===== config.mk =====
export PLATFORM = asap7
export DESIGN_NAME = fccc_clock_supervisor
export DESIGN_NICKNAME = d
export VERILOG_FILES = /design/src/rtl/fccc_supervisor_pkg.sv /design/src/rtl/gl1_gate_arbiter.sv /design/src/rtl/fccc_clock_supervisor.sv
export SDC_FILE = /design/constraint.sdc
export NUM_CORES = 1
export LEC_CHECK = 0
export BUFFER_PORTS_ARGS = -buffer_cell BUFx4_ASAP7_75t_R
export CORE_ASPECT_RATIO = 1.2
export CORE_MARGIN = 1.2
export CORE_UTILIZATION = 58
export CORNER = BC
export CTS_CLUSTER_SIZE = 24
export DETAILED_ROUTE_END_ITERATION = 8
export PLACE_DENSITY_LB_ADDON = 0.08
export SLEW_MARGIN = 30
export SYNTH_ARGS = -nofsm -noshare
export SYNTH_HDL_FRONTEND = slang
export SYNTH_HIERARCHICAL = 1
export SYNTH_MINIMUM_KEEP_SIZE = 0
export SYNTH_SLANG_ARGS = --single-unit

===== constraint.sdc =====
# times in ps, capacitances in fF
create_clock -name CLK -period 240 [get_ports CLK]
set_input_delay 36 -clock CLK [delete_from_list [all_inputs] [get_ports CLK]]
set_output_delay 36 -clock CLK [all_outputs]
set_load 10 [all_outputs]

===== src/rtl/fccc_supervisor_pkg.sv =====
// Shared state encodings, settle latency and counter-width helper for the
// FCCC clock supervisor.
package fccc_supervisor_pkg;

  typedef enum logic [1:0] {
    ST_WAIT_LOCK = 2'd0,
    ST_STABILIZE = 2'd1,
    ST_RUN       = 2'd2,
    ST_FAULT     = 2'd3
  } sup_state_e;

  // Cycles the GCLKINT enable synchroniser needs before GL1 is usable.
  localparam int unsigned SETTLE_LAT = 2;

  // Bits needed to hold the values 0 .. n-1 (never less than one bit).
  function automatic int unsigned cnt_w(input int unsigned n);
    return (n <= 2) ? 1 : $clog2(n);
  endfunction

endpackage


===== src/rtl/gl1_gate_arbiter.sv =====
// GL1 clock-gate control: turns GL1_EN on for any request, waits for the
// gate to settle before acknowledging, and turns it off after an idle delay.
module gl1_gate_arbiter
  import fccc_supervisor_pkg::*;
#(
  parameter int unsigned NUM_REQ       = 2,
  parameter int unsigned GL1_OFF_DELAY = 8
) (
  input  logic               CLK,
  input  logic               RESET,
  input  logic               active,
  input  logic [NUM_REQ-1:0] REQ,
  output logic               GL1_EN,
  output logic [NUM_REQ-1:0] ACK
);

  localparam int unsigned IDLE_W   = cnt_w(GL1_OFF_DELAY);
  localparam int unsigned SETTLE_W = cnt_w(SETTLE_LAT);
  localparam logic [IDLE_W-1:0]   IDLE_LAST   = IDLE_W'(GL1_OFF_DELAY - 1);
  localparam logic [SETTLE_W-1:0] SETTLE_LAST = SETTLE_W'(SETTLE_LAT - 1);

  logic                en_q, en_d;
  logic                settled_q, settled_d;
  logic [SETTLE_W-1:0] settle_q, settle_d;
  logic [IDLE_W-1:0]   idle_q, idle_d;
  logic [NUM_REQ-1:0]  ack_q, ack_d;

  // Next-state for enable, settle, idle and acknowledge.
  always_comb begin
    en_d      = en_q;
    settled_d = settled_q;
    settle_d  = settle_q;
    idle_d    = idle_q;
    ack_d     = ack_q;
    if (!active) begin
      en_d      = 1'b0;
      settled_d = 1'b0;
      settle_d  = '0;
      idle_d    = '0;
      ack_d     = '0;
    end else begin
      ack_d = REQ & {NUM_REQ{settled_q}};
      if (!en_q) begin
        if (|REQ) begin
          // The enabling edge already counts as the first settle cycle.
          en_d      = 1'b1;
          settled_d = 1'b0;
          settle_d  = SETTLE_W'(1);
          idle_d    = '0;
        end
      end else begin
        if (!settled_q) begin
          if (settle_q >= SETTLE_LAST) settled_d = 1'b1;
          else                         settle_d  = settle_q + SETTLE_W'(1);
        end
        if (|REQ) begin
          idle_d = '0;
        end else if (idle_q == IDLE_LAST) begin
          en_d      = 1'b0;
          settled_d = 1'b0;
          settle_d  = '0;
          idle_d    = '0;
        end else begin
          idle_d = idle_q + IDLE_W'(1);
        end
      end
    end
  end

  // Gate-control registers with synchronous reset.
  always_ff @(posedge CLK) begin
    if (RESET) begin
      en_q      <= 1'b0;
      settled_q <= 1'b0;
      settle_q  <= '0;
      idle_q    <= '0;
      ack_q     <= '0;
    end else begin
      en_q      <= en_d;
      settled_q <= settled_d;
      settle_q  <= settle_d;
      idle_q    <= idle_d;
      ack_q     <= ack_d;
    end
  end

  assign GL1_EN = en_q;
  assign ACK    = ack_q;

endmodule


===== src/rtl/fccc_clock_supervisor.sv =====
// FCCC power-up supervisor: synchronises and qualifies LOCK, holds the
// system reset, forces a safe state on lock loss and hosts the GL1 gate.
//
// state        | meaning
// WAIT_LOCK    | waiting for synchronised LOCK
// STABILIZE    | counting consecutive LOCK-high cycles
// RUN          | lock qualified; reset hold then released, GL1 gating live
// FAULT        | lock lost from RUN; safe state until CLR_LOST
module fccc_clock_supervisor
  import fccc_supervisor_pkg::*;
#(
  parameter int unsigned LOCK_STABLE_CYCLES = 1024,
  parameter int unsigned RST_HOLD_CYCLES    = 16,
  parameter int unsigned NUM_REQ            = 2,
  parameter int unsigned GL1_OFF_DELAY      = 8
) (
  input  logic               CLK,
  input  logic               RESET,
  input  logic               LOCK_IN,
  input  logic [NUM_REQ-1:0] REQ,
  input  logic               CLR_LOST,
  output logic               SYS_RESET_N,
  output logic               GL1_EN,
  output logic [NUM_REQ-1:0] ACK,
  output logic               LOCK_LOST,
  output logic [1:0]         STATE
);

  localparam int unsigned STAB_W = cnt_w(LOCK_STABLE_CYCLES);
  localparam int unsigned HOLD_W = cnt_w(RST_HOLD_CYCLES);
  localparam logic [STAB_W-1:0] STAB_LAST = STAB_W'(LOCK_STABLE_CYCLES - 1);
  localparam logic [HOLD_W-1:0] HOLD_LAST = HOLD_W'(RST_HOLD_CYCLES - 1);

  logic              lock_meta_q, lock_meta_d;
  logic              lock_s_q, lock_s_d;
  sup_state_e        state_q, state_d;
  logic [STAB_W-1:0] stab_q, stab_d;
  logic [HOLD_W-1:0] hold_q, hold_d;
  logic              rst_n_q, rst_n_d;
  logic              lost_q, lost_d;
  logic              active;

  // Two-flop LOCK synchroniser.
  always_comb begin
    lock_meta_d = LOCK_IN;
    lock_s_d    = lock_meta_q;
  end

  // FSM next-state, stable/hold counters, reset release and fault flag.
  always_comb begin
    state_d = state_q;
    stab_d  = stab_q;
    hold_d  = hold_q;
    rst_n_d = rst_n_q;
    lost_d  = lost_q;
    if (CLR_LOST) lost_d = 1'b0;
    case (state_q)
      ST_WAIT_LOCK: begin
        stab_d  = '0;
        rst_n_d = 1'b0;
        if (lock_s_q) state_d = ST_STABILIZE;
      end
      ST_STABILIZE: begin
        rst_n_d = 1'b0;
        if (!lock_s_q) begin
          state_d = ST_WAIT_LOCK;
          stab_d  = '0;
        end else if (stab_q == STAB_LAST) begin
          state_d = ST_RUN;
          stab_d  = '0;
          hold_d  = '0;
        end else begin
          stab_d = stab_q + STAB_W'(1);
        end
      end
      ST_RUN: begin
        if (!lock_s_q) begin
          // Lock loss wins over CLR_LOST in the same cycle.
          state_d = ST_FAULT;
          rst_n_d = 1'b0;
          lost_d  = 1'b1;
        end else if (hold_q == HOLD_LAST) begin
          rst_n_d = 1'b1;
        end else begin
          hold_d = hold_q + HOLD_W'(1);
        end
      end
      ST_FAULT: begin
        rst_n_d = 1'b0;
        if (CLR_LOST) begin
          state_d = ST_WAIT_LOCK;
          lost_d  = 1'b0;
        end
      end
      default: begin
        state_d = ST_WAIT_LOCK;
        rst_n_d = 1'b0;
      end
    endcase
  end

  // Supervisor registers with synchronous reset.
  always_ff @(posedge CLK) begin
    if (RESET) begin
      lock_meta_q <= 1'b0;
      lock_s_q    <= 1'b0;
      state_q     <= ST_WAIT_LOCK;
      stab_q      <= '0;
      hold_q      <= '0;
      rst_n_q     <= 1'b0;
      lost_q      <= 1'b0;
    end else begin
      lock_meta_q <= lock_meta_d;
      lock_s_q    <= lock_s_d;
      state_q     <= state_d;
      stab_q      <= stab_d;
      hold_q      <= hold_d;
      rst_n_q     <= rst_n_d;
      lost_q      <= lost_d;
    end
  end

  // lock_s is folded in so the gate shuts on the same edge the FSM enters FAULT.
  assign active = (state_q == ST_RUN) && rst_n_q && lock_s_q;

  gl1_gate_arbiter #(
    .NUM_REQ       (NUM_REQ),
    .GL1_OFF_DELAY (GL1_OFF_DELAY)
  ) u_gl1_gate_arbiter (
    .CLK    (CLK),
    .RESET  (RESET),
    .active (active),
    .REQ    (REQ),
    .GL1_EN (GL1_EN),
    .ACK    (ACK)
  );

  assign SYS_RESET_N = rst_n_q;
  assign LOCK_LOST   = lost_q;
  assign STATE       = state_q;

endmodule


[Word level (Yosys, flattened, before mapping)]
Index checks and enable logic that the tools add are counted.
Word-level totals
  bits in registers: 28
  input port bits: 6
  word-level logic and storage cells: 86
Operators by class
  $add $sub $neg: 4
  $lt $le $gt $ge: 1
  eq/ne operators: 15
  mux-type cells: 41
  bitwise logic cells: 2
  reductions and logical operators: 11
Operator list (count)
  1-bit two-way mux: 21
  10-bit two-way mux: 2
  10-bit case mux with 2 select lines: 1
  4-bit two-way mux: 4
  2-bit != test (second input constant): 7
  3-bit two-way mux: 4
  10-bit by 1-bit adder with 10-bit output (second input constant): 1
  10-bit equality test (second input constant): 1
  2-bit two-way mux: 5
  2-bit case mux with 4 select lines: 1
  4-bit case mux with 2 select lines: 1
  3-bit != test (second input constant): 2
  2-bit nonzero test: 3
  5-bit AND reduction: 1
  4-bit by 1-bit adder with 4-bit output (second input constant): 1
  2-bit equality test (second input constant): 2
  4-bit equality test (second input constant): 1
  1-bit case mux with 2 select lines: 2
  4-bit AND reduction: 1
  2-bit OR reduction: 2
  3-bit by 1-bit adder with 3-bit output (second input constant): 1
  3-bit equality test (second input constant): 1
  3-bit OR reduction: 1
  2-bit bitwise AND: 1
  6 further kinds: 7

[Longest topological paths before layout]
Gate-level depths: netlist of run 1.
  depth after elaboration: 6
  mapped depth: 6
  mapped depth without buffers: 5

[Cells and area by module]
The synthesis of run 1 kept the hierarchy.
By module, submodules not included
  fccc_clock_supervisor: times used 1, cells each 112, area each 14.507 um^2, seq. area each 5.832 um^2
  gl1_gate_arbiter: times used 1, cells each 37, area each 4.943 um^2, seq. area each 2.333 um^2

[Worst setup path before layout of run 1]
No wires, ideal clock.
  path kind: register to register
  from: reg state_q[0], in the netlist STATE[0]
  to: reg u_gl1_gate_arbiter.settled_q
  library setup time: 15.4 ps
  data arrival time: 183.4 ps
  required time: 224.6 ps
  path slack: 41.2 ps
  cell stages (with the launch flop): 6
  buffers on the path: 0
  clock period less this slack: 198.8 ps
  cells stage by stage: DFFHQNx1 > INVx1 > OR3x1 > NOR2x1 > AND2x2 > AND4x2
Between the ends
  longest elaborated chain between the ends: 5
Ends and longest elaborated chain
  start: declaration: RTL line fccc_clock_supervisor.sv:36  | sup_state_e state_q, state_d;
  start signal: assignment: RTL line fccc_clock_supervisor.sv:115  | state_q <= state_d;
  2-bit equality test: RTL line fccc_clock_supervisor.sv:124  | assign active = (state_q == ST_RUN) && rst_n_q && lock_s_q;
  1-bit logical AND (2 in a row): RTL line fccc_clock_supervisor.sv:124
  via active: RTL line fccc_clock_supervisor.sv:41  | logic active;
  1-bit NOT (no source line)
  2-bit OR reduction (no source line)
  end signal: assignment: RTL line gl1_gate_arbiter.sv:80  | settled_q <= settled_d;
  end: declaration: RTL line gl1_gate_arbiter.sv:23  | logic settled_q, settled_d;
The timed path passes the listed nets, and every way through them passes these cells.
A chain may end at the register's enable or synchronous reset.

[Final worst setup path of run 1]
  from: reg state_q[0], in the netlist STATE[0]
  to: out STATE[0]
RTL lines
  end: declaration: RTL line fccc_clock_supervisor.sv:26  | output logic [1:0] STATE
No word-level cell between the ends.

==> flow_summary.json, run 1 <==
{
  "status": "finished clean",
  "crit_fanout": 8,
  "fin_setup_tns_ps": 0,
  "num_antenna_cells": 0,
  "path_class": "register to output pin",
  "min_period_ps": 194,
  "wl_um": 290,
  "cts_buffers": 3,
  "wire_per_inst_um": 1.41,
  "post-cts-setup-buffer-count": 0,
  "io_pins": 13,
  "fin_nets": 169,
  "internal-power_w": 0.000208,
  "gp_congestion": 0.462,
  "cts_resized": 0,
  "grt_max_degree": 16,
  "cap_violations": 0,
  "cpPeakStageDelay_ps": 54,
  "wl_m3_um": 139,
  "top_usage_layer": "M2",
  "dr_wl_m4_um": 25,
  "htree_levels": 1,
  "hold_viol": 0,
  "port-buffer-count": 12,
  "crit_family": "buffers and inverters",
  "p_leak_nw": 13.4,
  "period_share": 0.808,
  "ant_nets": 0,
  "cts_buffer_depth": 2,
  "end_kind": "output pin",
  "initial_utilization": 0.625,
  "required_ps": 204,
  "holdWs_ps": 11.8,
  "clock-root-buffer": "BUFx2",
  "grt_util_m3": 0.107,
  "slew_headroom": 0.808,
  "cts_tree": "built",
  "num-fill-cells": 154,
  "syn2layout_area_growth_pct": 13.3,
  "route.detailed.drc": 0,
  "synth_nets": 155,
  "first_global_vias": 1212,
  "p_sw_w": 0.0000596,
  "track_usage": 0.0547,
  "hpwl_um": 224,
  "cp_cell_sequence": "INVx1 > BUFx4",
  "power_density_mw_per_mm2": 12100,
  "swShare": 0.223,
  "cp_data_arrival_time_ps": 158,
  "synth_top_cell_area_share": 0.420,
  "fin_skew_ps": 3.89,
  "insertion_delay_ps": 38,
  "final_core_util": 0.709,
  "dr.pass1.iters": 2,
  "grt_pass1_wl_um": 494,
  "fp.dieH_um": 8.74,
  "core-area_sq_um": 31.1,
  "path_buf_inv": 2,
  "die_area_sq_um": 67.2,
  "holdBufCountCts": 0,
  "clock_sinks": 28,
  "ys_seq_elements": 28,
  "row_count": 22,
  "grt-ovfl-total": 0,
  "routed-via-count": 1282,
  "report.power.total_w": 0.000267,
  "avgViaCountPerCell": 6.22,
  "m2Wirelength_um": 119,
  "final-setup-viol-count": 0,
  "avgSynthCellArea_sq_um": 0.131,
  "grt_use_m2": 0.127,
  "worst_setup_path_start_kind": "register",
  "p_seq_frac": 0.661,
  "drive_gt1_frac": 0.302,
  "yosysSeqAreaShare": 0.420,
  "combPwrFrac": 0.042,
  "worst_path_max_delay_cell": "DFFHQNx1",
  "ys_types": 28,
  "drv_slew": 0,
  "worst_pin_slew_ps": 61.4,
  "synthesis.area_sq_um": 19.5,
  "clkPwrFrac": 0.297,
  "hp-class": "input pin to register",
  "fmax_mhz": 5160,
  "synth_area_leader_cell": "DFFHQNx1",
  "postSynthCellCount": 149,
  "yosys-top-cells-area": "DFFHQNx1, AND2x2, AND3x1",
  "fp.dieW_um": 7.69,
  "grtUsagem4": 0.0167,
  "rsz0062_at_grt": "no",
  "ir_worst_vdd_mv": 7.24,
  "drt-initial-drc-count": 3,
  "path_clk_slew_ps": 34,
  "ys_warn_count": 33
}
-- cell usage in the layout (no fill, tap or decap), drive strengths merged, types with 2 or more instances in the layout --
cell type and n:
AND2 11, AND3 11, AND4 5, AO21 7, AO32 4, AOI21 7
BUF 18, DFFHQN 28, INV 19, NAND2 5, NOR2 7, OA21 3
OA211 2, OAI21 4, OR2 6, OR3 7, OR4 6, OR5 3
XNOR2 2, XOR2 4
-- worst register-to-register path: stages (launching register included) --
cell      delay [ps]
DFFHQNx1          51
OR4x2             42
OR2x2             25
OR4x1             30
OR3x1             23
AOI21x1            9
-- sequential cells by signal, indices dropped and copies added, names as in the netlist --
name / flops
u_gl1_gate_arbiter/settled_q: 1
LOCK_LOST: 1
lock_s_q: 1
SYS_RESET_N: 1
u_gl1_gate_arbiter/idle_q: 3
lock_meta_q: 1
STATE: 2
u_gl1_gate_arbiter/GL1_EN: 1
u_gl1_gate_arbiter/ACK: 2
stab_q: 10
hold_q: 4
u_gl1_gate_arbiter/settle_q: 1
-- final timing paths --
| path | slack [ps] | cells after the start | startpoint | end |
|---|---|---|---|---|
| worst min-delay path | 12 | 2 | LOCK_IN | lock_meta_q |
| worst max-delay path | 46 | 2 | STATE[0] | STATE[0] |
| worst min register to register | 36 | 1 | lock_meta_q | lock_s_q |
| worst max register to register | 50 | 5 | stab_q[1] | STATE[1] |
-- per-layer routing --
| metal | vias to the layer above | part of all wire |
|---|---|---|
| M1 | 540 | - |
| M2 | 663 | 0.41 |
| M3 | 71 | 0.48 |
| M4 | 8 | 0.086 |
| M5 | 0 | 0.017 |
| M6 | 0 | 0 |
| M7 | - | 0 |
-- cells by family (layout without fill, tap and decap cells) --
kind of cell,Yosys count,count (layout),synth area share
compound gates,29,29,0.169
flops,28,28,0.420
xor+xnor,6,6,0.0495
simple gates,62,62,0.297
buf+inv,24,37,0.0652
-- per-stage QoR --
step	instances	setup WS [ps]	instance area, sq um
floorplan	149	41.2	19.4
global placement	202	59.3	21.7
global route	206	42.2	22.0
finish	206	46.2	22.0
CTS	206	48.4	22.0
detailed placement	202	56.1	21.7
-- area by class of cell --
type / instances / area, sq um / share of cell area
clock buffers: 4 / 0.335 / 0.0152
repair buffers: 14 / 1.40 / 0.0635
well taps: 44 / 1.28 / 0.0582
inverters: 19 / 0.846 / 0.0384
flip-flops and latches: 28 / 8.16 / 0.370
multi-input cells: 97 / 10.0 / 0.454
-- synth_stat cells (all sizes together) --
cell	count
AND2	11
AND3	11
AND4	5
AO21	7
AO32	4
AOI21	7
AOI211	1
AOI221	1
BUF	5
DFFHQN	28
INV	19
NAND2	5
NOR2	7
NOR3	1
OA21	3
OA211	2
OAI21	4
OR2	6
OR3	7
OR4	6
OR5	3
XNOR2	2
XOR2	4
-- power groups by stage --
stage	clock network (W)	logic, W	registers [W]
5_1_grt	0.0000841	0.0000118	0.000177
2_1_floorplan	0	0.00000762	0.000183
3_5_place_dp	0	0.0000112	0.000183
4_1_cts	0.0000804	0.0000113	0.000177
3_3_place_gp	0	0.0000112	0.000183
6_report	0.0000794	0.0000112	0.000177
Note: power is estimated with default switching activity, not from simulation.
==> inputs of run 2 (changes only) <==
Clock period 240 ps to 182 ps, I/O delays scaled along.
==> run 2 against run 1 <==
Net effect: global-route usage grew 0.41 points; combinational power is 47% higher; clock power rose by 21%; non-clock buffer count grew 12; flip-flop and latch count unchanged; critical path depth is 3 higher; worst hold slack got worse by 8.5 ps; via count is 5.9% higher; critical endpoint is now STATE[1].
==> flow_summary.json, run 2 (same netlist as run 1, synthesis figures left out) <==
{
  "status": "finished clean",
  "gp_congestion": 0.460,
  "required_ps": 210,
  "worst_setup_path_start_kind": "register",
  "hold-path-cell-count": 2,
  "syn2layout_area_growth_pct": 18.7,
  "hpwl_um": 241,
  "dr_wl_m4_um": 19,
  "cts_buffer_depth": 2,
  "holdWs_ps": 3.34,
  "port-buffer-count": 12,
  "cap_violations": 0,
  "routed-via-count": 1357,
  "wire_per_inst_um": 1.40,
  "dr.pass1.iters": 2,
  "worst_pin_slew_ps": 47.7,
  "clock_sinks": 28,
  "first_global_vias": 1283,
  "m2Wirelength_um": 129,
  "crit_fanout": 5,
  "grt_pass1_wl_um": 534,
  "track_usage": 0.0588,
  "end_kind": "register",
  "slew_headroom": 0.851,
  "cts_buffers": 3,
  "post-cts-setup-buffer-count": 0,
  "hp-class": "input pin to register",
  "insertion_delay_ps": 38,
  "cp_data_arrival_time_ps": 204,
  "mostFrequentLayoutCells": "DFFHQNx1, INVx1, BUFx3",
  "initial_utilization": 0.625,
  "num_antenna_cells": 0,
  "avgViaCountPerCell": 6.22,
  "wl_m3_um": 152,
  "report.power.total_w": 0.000345,
  "cts_tree": "built",
  "drv_slew": 0,
  "fp.dieH_um": 8.74,
  "core-area_sq_um": 31.1,
  "path_class": "register to register",
  "wl_um": 306,
  "top_regs": "stab_q: 10 flops, hold_q: 4 flops, u_gl1_gate_arbiter/idle_q: 3 flops",
  "fmax_mhz": 5680,
  "final-setup-viol-count": 0,
  "ir_worst_vdd_mv": 8.27,
  "reg2reg_depth": 5,
  "path_clk_slew_ps": 34,
  "num-fill-cells": 169,
  "drive_gt1_frac": 0.362,
  "fp.dieW_um": 7.69,
  "regMostFlops": "stab_q",
  "hold_viol": 0,
  "fin_skew_ps": 3.71,
  "route.detailed.drc": 0,
  "fin_setup_tns_ps": 0,
  "min_period_ps": 176,
  "final_common_cell": "DFFHQNx1",
  "power_density_mw_per_mm2": 14900,
  "drt-initial-drc-count": 10,
  "largest_reg_flops": 10,
  "die_area_sq_um": 67.2,
  "fin_ws_ps": 6.09,
  "fin_nets": 181,
  "grt_max_degree": 17,
  "rsz0062_at_grt": "no",
  "pre_cts_ws_ps": 10.9,
  "io_pins": 13,
  "p_leak_nw": 15.2,
  "clock-root-buffer": "BUFx2",
  "ant_nets": 0,
  "row_count": 22,
  "htree_levels": 1,
  "grt-ovfl-total": 0,
  "period_share": 0.967
}
-- run 2: timing repair --
action	in CTS	in global routing
hold buffers	0	0
resized for setup	1	0
setup endpoints to repair	1	0
-- run 2: routing by layer --
metal	vias up	part of all wire	track usage
M5	0	0.016	0.0149
M1	564	-	-
M2	734	0.42	0.134
M6	0	0	0
M7	-	0	0
M3	51	0.50	0.118
M4	8	0.062	0.0167
-- run 2: critical path: stages (launching register included) --
cell	delay, ps
DFFHQNx1	43
OR4x2	40
OR2x2	20
OR4x1	29
OR3x1	23
AOI21x1	9
-- run 2: final timing paths --
check | startpoint | endpoint | slack, ps
max reg2reg | stab_q[4] | STATE[1] | 6
max | stab_q[4] | STATE[1] | 6
min reg2reg | lock_meta_q | lock_s_q | 35
min | RESET | stab_q[6] | 3
-- run 2: layout make-up --
cell class                 instances  area (sq um)  share of cell area
multi-input combinational         97          10.0               0.434
tap                               44          1.28              0.0556
inverter                          19         0.875              0.0379
timing repair buffer              26          2.45               0.106
clock buffer                       3         0.219             0.00948
clock inverter                     1        0.0729             0.00316
sequential                        28          8.16               0.354
-- run 2: stage by stage --
step	instances	utilization	area, sq um
2_1_floorplan	149	-	19.5
3_3_place_gp	214	0.732	22.8
3_5_place_dp	214	0.732	22.8
4_1_cts	218	0.742	23.1
5_1_grt	218	0.742	23.1
6_report	218	0.742	23.1
-- run 2: report_power, final --
group          internal (W)  switching (W)
Sequential         0.000231     0.00000116
Combinational    0.00000752     0.00000894
Clock             0.0000261      0.0000697
Total              0.000265      0.0000798
==> inputs of run 3 (changes only) <==
Settings changed: CORE_UTILIZATION 58 to 30.
==> run 3 against run 2 <==
Net effect: total power grew 1.6%; non-clock buffer count is 3 higher; worst hold slack got worse by 0.86 ps; global-route usage down 2.0 points; largest cell class unchanged.
==> flow_summary.json, run 3 (same netlist as run 1, synthesis figures left out) <==
{
  "status": "finished clean",
  "path_class": "register to output pin",
  "crit_family": "buffers and inverters",
  "cp_cell_sequence": "INVx2 > BUFx3 > BUFx4",
  "grt_pass1_wl_um": 563,
  "clock-root-buffer": "BUFx2",
  "required_ps": 155,
  "routed-via-count": 1345,
  "period_share": 0.963,
  "combPwrFrac": 0.052,
  "grt_max_degree": 17,
  "hpwl_um": 270,
  "rsz0062_at_grt": "no",
  "dr_wl_m4_um": 12,
  "holdWs_ps": 2.47,
  "io_pins": 13,
  "num-fill-cells": 323,
  "swShare": 0.240,
  "num_antenna_cells": 0,
  "largest_reg_flops": 10,
  "clkPwrFrac": 0.284,
  "post-cts-setup-buffer-count": 0,
  "drt-initial-drc-count": 20,
  "reg2reg_depth": 5,
  "end_kind": "output pin",
  "slew_headroom": 0.838,
  "cp-startpoint": "STATE[0]",
  "r2r-end": "STATE[1]",
  "dr.pass1.iters": 4,
  "insertion_delay_ps": 39,
  "path_clk_slew_ps": 36,
  "cts_buffers": 3,
  "cpPeakStageDelay_ps": 51,
  "drv_slew": 0,
  "row_count": 32,
  "fp.dieW_um": 9.75,
  "syn2layout_area_growth_pct": 23.0,
  "clock_sinks": 28,
  "gp_congestion": 0.558,
  "wire_per_inst_um": 1.40,
  "worst_path_max_delay_cell": "DFFHQNx1",
  "track_usage": 0.0392,
  "worst_pin_slew_ps": 51.8,
  "p_seq_frac": 0.664,
  "regMostFlops": "stab_q",
  "stdcell_count": 241,
  "fin_setup_tns_ps": 0,
  "r2r_setup_slack_ps": 9,
  "internal-power_w": 0.000266,
  "fp.dieH_um": 11.2,
  "wl_m3_um": 177,
  "final_common_cell": "DFFHQNx1",
  "htree_levels": 1,
  "power_density_mw_per_mm2": 14600,
  "fin_skew_ps": 3.22,
  "initial_utilization": 0.309,
  "route.detailed.drc": 0,
  "die_area_sq_um": 109,
  "fmax_mhz": 5710,
  "avgViaCountPerCell": 5.58,
  "ant_nets": 0,
  "wl_um": 337,
  "fin_nets": 184,
  "final-setup-viol-count": 0,
  "cts_tree": "built",
  "crit_path_end": "STATE[0]",
  "ir_worst_vdd_mv": 3.67,
  "multi_input_area_sq_um": 10.0,
  "hold_viol": 0,
  "core-area_sq_um": 63.0,
  "cp_data_arrival_time_ps": 148,
  "cts_buffer_depth": 2,
  "crit_fanout": 6,
  "m2Wirelength_um": 138,
  "top_regs": "stab_q: 10 flops, hold_q: 4 flops, u_gl1_gate_arbiter/idle_q: 3 flops",
  "path_buf_inv": 3,
  "seq_area_sq_um": 8.16,
  "p_sw_w": 0.0000842,
  "cap_violations": 0,
  "place_inst": 234,
  "mostFrequentLayoutCells": "DFFHQNx1, INVx1, BUFx3",
  "worstReg2RegStart": "stab_q[4]",
  "cp.depth": 3,
  "hp-class": "input pin to register",
  "port-buffer-count": 12,
  "p_leak_nw": 15.4,
  "grt-ovfl-total": 0,
  "first_global_vias": 1310,
  "min_period_ps": 175,
  "worst_setup_path_start_kind": "register",
  "drive_gt1_frac": 0.367
}
run 3: stage by stage:
| stage | setup slack [ps] | instance area (sq um) | power (W) | util |
|---|---|---|---|---|
| after CTS | 5.84 | 23.7 | 0.000353 | 0.376 |
| after global placement | 11.8 | 23.4 | 0.000258 | 0.372 |
| after detailed placement | 10.4 | 23.4 | 0.000258 | 0.372 |
| after global routing | 1.28 | 23.9 | 0.000360 | 0.380 |
| final | 6.78 | 23.9 | 0.000350 | 0.380 |
| after floorplan | 2.10 | 19.5 | 0.000251 | - |
run 3: cell type report:
class / instances / area share
multi-input cells: 97 / 0.419
flip-flops and latches: 28 / 0.341
repair buffers: 29 / 0.114
well taps: 64 / 0.0780
inverters: 19 / 0.0360
clock buffers: 3 / 0.00914
clock inverters: 1 / 0.00305
run 3: how the worst min path moves through the flow:
stage | startpoint | endpoint | slack [ps] | cells after the start
after floorplan | REQ[0] | u_gl1_gate_arbiter/ACK[0] | 27 | 1
after global placement | lock_meta_q | lock_s_q | 34 | 1
after detailed placement | lock_meta_q | lock_s_q | 34 | 1
after CTS | REQ[1] | u_gl1_gate_arbiter/ACK[1] | 1 | 2
after global routing | RESET | stab_q[8] | 1 | 2
final | RESET | stab_q[8] | 2 | 2
run 3: metal layers:
| layer | part of all wire | vias up | GRT usage |
|---|---|---|---|
| M1 | - | 570 | - |
| M2 | 0.41 | 707 | 0.0799 |
| M3 | 0.53 | 54 | 0.0848 |
| M4 | 0.036 | 14 | 0.00832 |
| M5 | 0.027 | 0 | 0.0163 |
| M6 | 0 | 0 | 0 |
| M7 | 0 | - | 0 |
run 3: power groups by stage:
stage	Sequential (W)	Clock [W]	Combinational (W)
after floorplan	0.000241	0	0.0000100
after global placement	0.000242	0	0.0000168
after detailed placement	0.000242	0	0.0000169
after CTS	0.000233	0.000103	0.0000170
after global routing	0.000233	0.000108	0.0000192
final	0.000233	0.0000996	0.0000182
run 3: what timing repair did:
item	in CTS	in global routing
hold buffers	0	3
endpoints found under the setup margin	0	0
hold endpoints to repair	0	3
gates resized for setup	0	0
